[config.mk]
export PLATFORM = ihp-sg13g2
export DESIGN_NAME = led_serial_monitor
export DESIGN_NICKNAME = d
export VERILOG_FILES = /design/src/rtl/led_serial_monitor.sv
export SDC_FILE = /design/constraint.sdc
export NUM_CORES = 1
export LEC_CHECK = 0
export BUFFER_PORTS_ARGS = -buffer_cell sg13g2_buf_2
export CORE_ASPECT_RATIO = 2
export CORE_MARGIN = 20
export CORE_UTILIZATION = 35
export CTS_BUF_LIST = sg13g2_buf_16
export DETAILED_ROUTE_END_ITERATION = 16
export PLACE_DENSITY = 0.62
export SLEW_MARGIN = 30
export SYNTH_ARGS = -nofsm -noshare
export SYNTH_HDL_FRONTEND = slang
export SYNTH_SLANG_ARGS = --single-unit
[constraint.sdc]
create_clock -name I_clk -period 1.32 [get_ports I_clk]
set_clock_uncertainty 0.2 [all_clocks]
set_input_delay 0.198 -clock I_clk [delete_from_list [all_inputs] [get_ports I_clk]]
set_output_delay 0.198 -clock I_clk [all_outputs]
set_load 0.01 [all_outputs]
[src/rtl/led_serial_monitor.sv]
// rtl/led_serial_monitor.sv - loopback monitor recovering latched words from the MiniLED serial stream
`timescale 1ns/1ps
module led_serial_monitor #(
    parameter int WORD_W      = 8,
    parameter int CH_PER_SCAN = 90,
    parameter int SCANS       = 4,
    parameter int ADDR_W      = 9
) (
    input  logic              I_clk,
    input  logic              I_rst_n,
    input  logic              I_en,
    input  logic              I_dclk,
    input  logic              I_sdi,
    input  logic              I_le,
    input  logic [SCANS-1:0]  I_scan,
    output logic              O_wr_en,
    output logic [ADDR_W-1:0] O_wr_addr,
    output logic [WORD_W-1:0] O_wr_data,
    output logic              O_frame_done,
    output logic              O_bit_err,
    output logic              O_scan_err,
    output logic              O_ovf_err
);
    localparam int SI_W = (SCANS > 1) ? $clog2(SCANS) : 1;
    localparam int CH_W = $clog2(CH_PER_SCAN + 1);
    localparam int BC_W = $clog2(WORD_W + 2);
    localparam logic [ADDR_W-1:0] LAST_ADDR = ADDR_W'(SCANS * CH_PER_SCAN - 1);

    typedef enum logic [1:0] {S_IDLE, S_WAIT_SCAN, S_RUN} state_t;

    state_t            state_q;
    logic [2:0]        dclk_q;
    logic [2:0]        le_q;
    logic [1:0]        sdi_q;
    logic [SCANS-1:0]  scan1_q, scan2_q, scan3_q;
    logic [WORD_W-1:0] sr_q;
    logic [BC_W-1:0]   bit_cnt_q;
    logic [CH_W-1:0]   ch_cnt_q;
    logic [SI_W-1:0]   scan_idx_q;
    logic              scan_valid_q;

    logic              dclk_rise, le_rise, le_s, sdi_s, scan_chg, scan_ok;
    logic              bits_ok, ch_ok, commit_ok;
    logic [ADDR_W-1:0] addr_d;

    function automatic logic [SI_W-1:0] enc(input logic [SCANS-1:0] v);
        enc = '0;
        for (int i = 0; i < SCANS; i++) begin
            if (v[i]) enc = SI_W'(i);
        end
    endfunction

    // Stage [1] is the synchronized value, stage [2] its one-cycle delay for edge detect.
    assign dclk_rise = dclk_q[1] & ~dclk_q[2];
    assign le_rise   = le_q[1] & ~le_q[2];
    assign le_s      = le_q[1];
    assign sdi_s     = sdi_q[1];
    assign scan_chg  = (scan2_q != scan3_q);
    assign scan_ok   = $onehot(scan2_q);

    assign bits_ok   = (bit_cnt_q == BC_W'(WORD_W));
    assign ch_ok     = (ch_cnt_q < CH_W'(CH_PER_SCAN));
    assign commit_ok = bits_ok && scan_valid_q && ch_ok;
    assign addr_d    = ADDR_W'(scan_idx_q) * ADDR_W'(CH_PER_SCAN) + ADDR_W'(ch_cnt_q);

    always_ff @(posedge I_clk or negedge I_rst_n) begin
        if (!I_rst_n) begin
            state_q      <= S_IDLE;
            dclk_q       <= '0;
            le_q         <= '0;
            sdi_q        <= '0;
            scan1_q      <= '0;
            scan2_q      <= '0;
            scan3_q      <= '0;
            sr_q         <= '0;
            bit_cnt_q    <= '0;
            ch_cnt_q     <= '0;
            scan_idx_q   <= '0;
            scan_valid_q <= 1'b0;
            O_wr_en      <= 1'b0;
            O_wr_addr    <= '0;
            O_wr_data    <= '0;
            O_frame_done <= 1'b0;
            O_bit_err    <= 1'b0;
            O_scan_err   <= 1'b0;
            O_ovf_err    <= 1'b0;
        end else begin
            dclk_q  <= {dclk_q[1:0], I_dclk};
            le_q    <= {le_q[1:0], I_le};
            sdi_q   <= {sdi_q[0], I_sdi};
            scan1_q <= I_scan;
            scan2_q <= scan1_q;
            scan3_q <= scan2_q;

            O_wr_en      <= 1'b0;
            O_frame_done <= 1'b0;
            O_bit_err    <= 1'b0;
            O_scan_err   <= 1'b0;
            O_ovf_err    <= 1'b0;

            if (!I_en) begin
                state_q      <= S_IDLE;
                sr_q         <= '0;
                bit_cnt_q    <= '0;
                ch_cnt_q     <= '0;
                scan_idx_q   <= '0;
                scan_valid_q <= 1'b0;
            end else begin
                case (state_q)
                    S_IDLE: state_q <= S_WAIT_SCAN;
                    S_WAIT_SCAN: begin
                        if (scan_chg && scan_ok) begin
                            state_q      <= S_RUN;
                            scan_idx_q   <= enc(scan2_q);
                            scan_valid_q <= 1'b1;
                            ch_cnt_q     <= '0;
                            bit_cnt_q    <= '0;
                            sr_q         <= '0;
                        end
                    end
                    S_RUN: begin
                        if (dclk_rise) begin
                            if (le_s) begin
                                O_bit_err <= 1'b1;
                            end else begin
                                sr_q <= {sr_q[WORD_W-2:0], sdi_s};
                                if (bit_cnt_q != BC_W'(WORD_W + 1)) bit_cnt_q <= bit_cnt_q + 1'b1;
                            end
                        end
                        // Commit sees the pre-change scan context; a scan change below overrides counters.
                        if (le_rise) begin
                            bit_cnt_q <= '0;
                            if (!bits_ok)      O_bit_err  <= 1'b1;
                            if (!scan_valid_q) O_scan_err <= 1'b1;
                            if (!ch_ok)        O_ovf_err  <= 1'b1;
                            if (commit_ok) begin
                                O_wr_en      <= 1'b1;
                                O_wr_data    <= sr_q;
                                O_wr_addr    <= addr_d;
                                O_frame_done <= (addr_d == LAST_ADDR);
                                ch_cnt_q     <= ch_cnt_q + 1'b1;
                            end
                        end
                        if (scan_chg) begin
                            if (scan_ok) begin
                                scan_idx_q   <= enc(scan2_q);
                                scan_valid_q <= 1'b1;
                                ch_cnt_q     <= '0;
                                bit_cnt_q    <= '0;
                                sr_q         <= '0;
                            end else begin
                                O_scan_err   <= 1'b1;
                                scan_valid_q <= 1'b0;
                            end
                        end
                    end
                    default: state_q <= S_IDLE;
                endcase
            end
        end
    end
endmodule

* Word-level counts from Yosys, hierarchy flattened
Cells that the tools add are included.
** Word-level totals
- Register bits after elaboration :: 66
- Bits of input ports :: 10
** Operators by class
- Bitwise logic cells :: 4
- Eq/ne operators :: 12
- Multiply operators :: 1
- Reductions and logical operators :: 9
- Muxes and demuxes :: 63
- Add/sub/neg operators :: 6
- Order comparisons :: 1
** Operators with widths (number)
- 8-bit two-way mux :: 6
- 7-bit two-way mux :: 6
- 4-bit two-way mux :: 8
- 1-bit two-way mux :: 29
- 2-bit two-way mux :: 8
- 8-bit case mux with 2 select lines :: 1
- 7-bit case mux with 2 select lines :: 1
- 9-bit by 7-bit adder with 9-bit output :: 1
- 9-bit equality test, second input constant :: 1
- 3-bit != test, second input constant :: 3
- 2-bit by 6-bit multiplier with 8-bit output, second input constant :: 1
- 4-bit case mux with 2 select lines :: 1
- 4-bit AND reduction :: 2
- 7-bit by 1-bit adder with 7-bit output, second input constant :: 1
- 7-bit less-than comparator, second input constant :: 1
- 2-bit case mux with 3 select lines :: 1
- 1-bit by 1-bit adder with 2-bit output :: 2
- 4-bit by 1-bit adder with 4-bit output, second input constant :: 1
- 4-bit equality test, second input constant :: 1
- 4-bit != test :: 1
- 4-bit != test, second input constant :: 1
- 2-bit case mux with 2 select lines :: 1
- 2-bit AND reduction :: 2
- 2-bit by 2-bit adder with 3-bit output :: 1
- 11 further kinds :: 15

* Logic depth before layout (Yosys ltp)
- Depth in word-level cells :: 9
- Depth in mapped cells :: 9
- Mapped depth without buffers :: 7

* Worst setup path after synthesis
OpenSTA, ideal clock, no wires.
- Kind :: register to register
- From :: register scan2_q[3]
- To :: register ch_cnt_q[4]
- Buffers on the path :: 1
- Period minus slack after synthesis :: 1.459 ns
- Arrival :: 1.132 ns
- Path slack :: -0.139 ns
- Stages on the path, launching flop included :: 8
- Data required time :: 0.993 ns
- Path through :: dfrbpq_1 xor2_1 a22oi_1 a221oi_1 nor2_2 buf_8 or4_1 o21ai_1
** Between the ends
- Cells in the longest elaborated chain, start to end :: 7
- Elaborated cells on any way between the ends :: 11
- Those cells by class :: 2 x add/sub; 3 x eq/ne; 4 x mux; 2 x reduce/logical
** Ends and longest elaborated chain
- start, declared :: line 35 : logic [SCANS-1:0] scan1_q, scan2_q, scan3_q;
- start signal, assigned :: line 92 : scan2_q <= scan1_q;
- 1-bit by 1-bit adder with 2-bit output (implied by the code) :: line 59 : assign scan_ok = $onehot(scan2_q);
- 2-bit by 2-bit adder with 3-bit output (implied by the code) :: line 59
- 3-bit by 1-bit equality test with 1-bit output :: line 59
- 7-bit two-way mux :: line 145 : if (scan_ok) begin
- 7-bit two-way mux :: line 144 : if (scan_chg) begin
- 7-bit case mux with 2 select lines :: line 109 : case (state_q)
- 7-bit two-way mux :: line 101 : if (!I_en) begin
- end signal, assigned :: line 141 : ch_cnt_q <= ch_cnt_q + 1'b1;
- end, declared :: line 38 : logic [CH_W-1:0] ch_cnt_q;
Several ways; a longest one is shown, not always the timed one.
A chain may end at the register's enable or synchronous reset.

* Final worst setup path
- From :: register scan2_q[0]
- To :: register ch_cnt_q[6]
The elaborated chain is that of the path after synthesis.

==> results.yml <==
place:
  dp.cells: 400
  io_buffers: 31
  place_congestion: 0.481
  hpwl_mm: 7.81
detailed_routing:
  drc_errors: 0
  postRouteWirelength_mm: 10.8
  wire_per_inst_um: 23.3
  num_vias: 2670
  wl_metal3_mm: 3.67
  drtIter0Drc: 124
  wl_metal4_um: 727
  ant_nets: 0
  viasPerCell: 5.77
  first_pass_iters: 4
  wl_metal2_mm: 6.39
synthesis:
  synth_warnings: 1
  yosysMostFrequentCell: "dfrbpq_1"
  synth_area_leaders: "dfrbpq_1 (59%), o21ai_1 (4.9%), mux2_1 (4.6%)"
  synth_ff_type: "dfrbpq_1"
  synth_mux_area_share_pct: 4.60
  yosys.area.top_type: "dfrbpq_1"
  synth_commonest_cells: "dfrbpq_1 (66), o21ai_1 (30), nand2_1 (25), nor2_1 (22), a21oi_1 (18)"
  synth_cell_types: 33
  ys_ff_latch: 66
  yosys.area_share.xor_xnor_pct: 3.42
  syn_nets: 301
  syn_avg_cell_area_um2: 19.0
  synth_comb_area_leader: "simple AND/OR/NAND/NOR gates"
  synth_top_area_share_pct: 58.6
  synth_compound_area_share_pct: 11.5
  yosysSeqAreaShare_pct: 58.6
  synth-simple-area-share_pct: 17.8
  syn_inst: 291
  synthesis.area_um2: 5520
critical_path:
  slowest_delay_ps: 210
  critical_path.max_fanout: 7
  endpoint_kind: "flop"
  r2r_cells: 7
  arrival_ps: 1370
  rrSetupSlack_ps: -170
  crit_slowest_cell: "or4_1"
  r2r_end: "ch_cnt_q[6]"
  cp-start-kind: "flop"
  cp_cell_sequence: "xor2_1, nor4_2, a221oi_1, buf_2, nand2b_2, or4_1, o21ai_1"
  required_ps: 1200
  path_class: "reg2reg"
  r2r_start: "scan2_q[0]"
global_routing:
  grt_pass1_vias: 2595
  grt_pass1_wl_mm: 16.9
  antenna_found_initial: 0
  grt_usage_pct: 5.64
  grt_max_degree: 17
  gr-usage-metal3_pct: 6.84
  gr-usage-metal4_pct: 0.129
  grtUsagemetal2_pct: 16.5
  grt_overflow: 0
  busiest_layer: "Metal2"
power_and_ir_drop:
  vdd_drop_max_v: 0.00732
  power.density_nw_per_um2: 703
  leakage_nw: 522
die:
  dieArea_um2: 28000
  dieHeight_um: 218
  n_tap_cell: 0
  io_pins: 32
  initial_core_util_pct: 36.0
  core_area_um2: 15400
  fp.dieW_um: 129
  rows: 46
sta:
  timing.final.crit_share_pct: 113
  tightest_slew_ps: 204
  drv_fanout: 1
  slew_headroom_pct: 91.8
  whs_ps: -0.703
  rsz0062_at_grt: "yes"
  clock.fmax_ghz: 0.672
  finalHoldViolCount: 1
  setup_viol: 38
  layout_setup_ws_ps: -168
  period_minus_slack_ps: 1490
  slew_viol_final: 0
clock_tree:
  cts_buffer_depth: 2
  cts_tree: "done"
  cts_root_buf: "buf_16"
  clock_latency_ps: 210
  cts_buffers: 17
  clkSinkCount: 66
  path_clk_slew_ps: 20
  htreeDepth: 4
run_status:
  violations: "hold timing, fanout limit, setup timing"
  status: "finished, violations left"
finish:
  area.sequential_um2: 3250
  layout.nets: 461
  final_cell_count_no_fill: 463
  insertedDiodeCount: 0
  fill_cells: 851
  drive_gt1_share_pct: 26.8
  syn_to_final_growth_pct: 46.1
  multi_input_area_um2: 2180
  postLayoutCoreUtil_pct: 52.5
hold_path:
  holdPathStages: 0
  hp-class: "reg2reg"
  worstHoldStart: "scan1_q[2]"
  hold_end: "scan2_q[2]"
flow_run:
  cap_viol_max_count: 0
-- metrics by stage --
step           total power [mW]  setup slack [ps]  cell area [µm²]  setup TNS, ps
4_1_cts                    5.69              -149             7900          -3040
3_3_place_gp               2.99              -172             6500          -3260
3_5_place_dp               2.99              -191             6500          -3900
5_1_grt                    5.83              -232             8070          -6640
2_1_floorplan              2.89             -46.7             5600           -362
6_report                   5.67              -168             8070          -3590
-- worst max-delay path: cells and delay by family, from the launching register on --
family                 cells  cell delay [ps]
AND/OR/NAND/NOR            3              570
AO/OA/AOI/OAI              2              130
XOR/XNOR                   1              130
flip-flops                 1              200
buffers and inverters      1              130
-- cell usage in the layout (no fill, tap or decap), types with 6 or more instances in the layout --
cell | synthesis | routed
dfrbpq_1 | 66 | 59
xor2_1 | 7 | 7
nand3_1 | 12 | 12
a21oi_1 | 18 | 9
nand2b_1 | 7 | 7
xnor2_1 | 6 | 6
a22oi_1 | 6 | 6
nor2_2 | 2 | 7
buf_16 | 0 | 20
o21ai_1 | 30 | 30
mux2_1 | 14 | 14
dlygate4sd3_1 | 0 | 13
nand2_1 | 25 | 20
nor2_1 | 22 | 17
a21oi_2 | 1 | 10
dfrbpq_2 | 0 | 7
buf_2 | 5 | 49
nor2b_1 | 6 | 6
buf_8 | 1 | 15
buf_1 | 7 | 74
inv_1 | 11 | 24
-- cell type report --
type / instances / share of cell area [%]
Multi-Input combinational cell: 198 / 27.0
Inverter: 11 / 0.810
Sequential cell: 66 / 40.2
Timing Repair Buffer: 157 / 21.4
Clock inverter: 14 / 0.945
Clock buffer: 17 / 9.56
-- power breakdown --
| group | total, mW | switching (mW) | internal, mW |
|---|---|---|---|
| sequential | 2.76 | 0.0182 | 2.74 |
| combinational | 0.293 | 0.141 | 0.152 |
| clock | 2.62 | 0.732 | 1.89 |
-- how the worst max path moves through the flow --
stage,start,to,slack (ps)
2_1_floorplan,scan2_q[3],bit_cnt_q[2],-50
3_3_place_gp,scan2_q[3],sr_q[0],-170
3_5_place_dp,scan2_q[3],sr_q[2],-190
4_1_cts,scan2_q[3],ch_cnt_q[6],-150
5_1_grt,scan2_q[3],sr_q[6],-230
6_report,scan2_q[0],ch_cnt_q[6],-170
-- logic make-up (layout without fill, tap and decap cells) --
kind of cell / after synthesis / count (layout)
flops: 66 / 66
mux: 14 / 14
compound gates: 64 / 64
xor+xnor: 13 / 13
buf+inv: 27 / 199
simple gates: 107 / 107
-- sequential cells by signal (all words and copies together) (netlist names), 2 cells and up --
name,count
O_wr_data,8
state_q,2
dclk_q,3
scan_idx_q,2
sr_q,8
scan2_q,4
ch_cnt_q,7
sdi_q,2
scan1_q,4
bit_cnt_q,4
le_q,3
O_wr_addr,9
scan3_q,4
-- layer usage --
layer | share of wire, % | vias to the layer above
Metal1 | - | 1402
Metal2 | 59 | 1152
Metal3 | 34 | 111
Metal4 | 6.7 | 5
Metal5 | 0.22 | -
-- repair_timing --
| item | CTS | global route |
|---|---|---|
| resized for setup | 33 | 26 |
| setup endpoints to repair | 39 | 42 |
| hold buffers | 13 | 0 |
| setup buffers | 18 | 4 |
| pin swaps | 27 | 21 |
| endpoints found under the hold margin | 13 | 0 |
(Power assumes the default switching activity.)
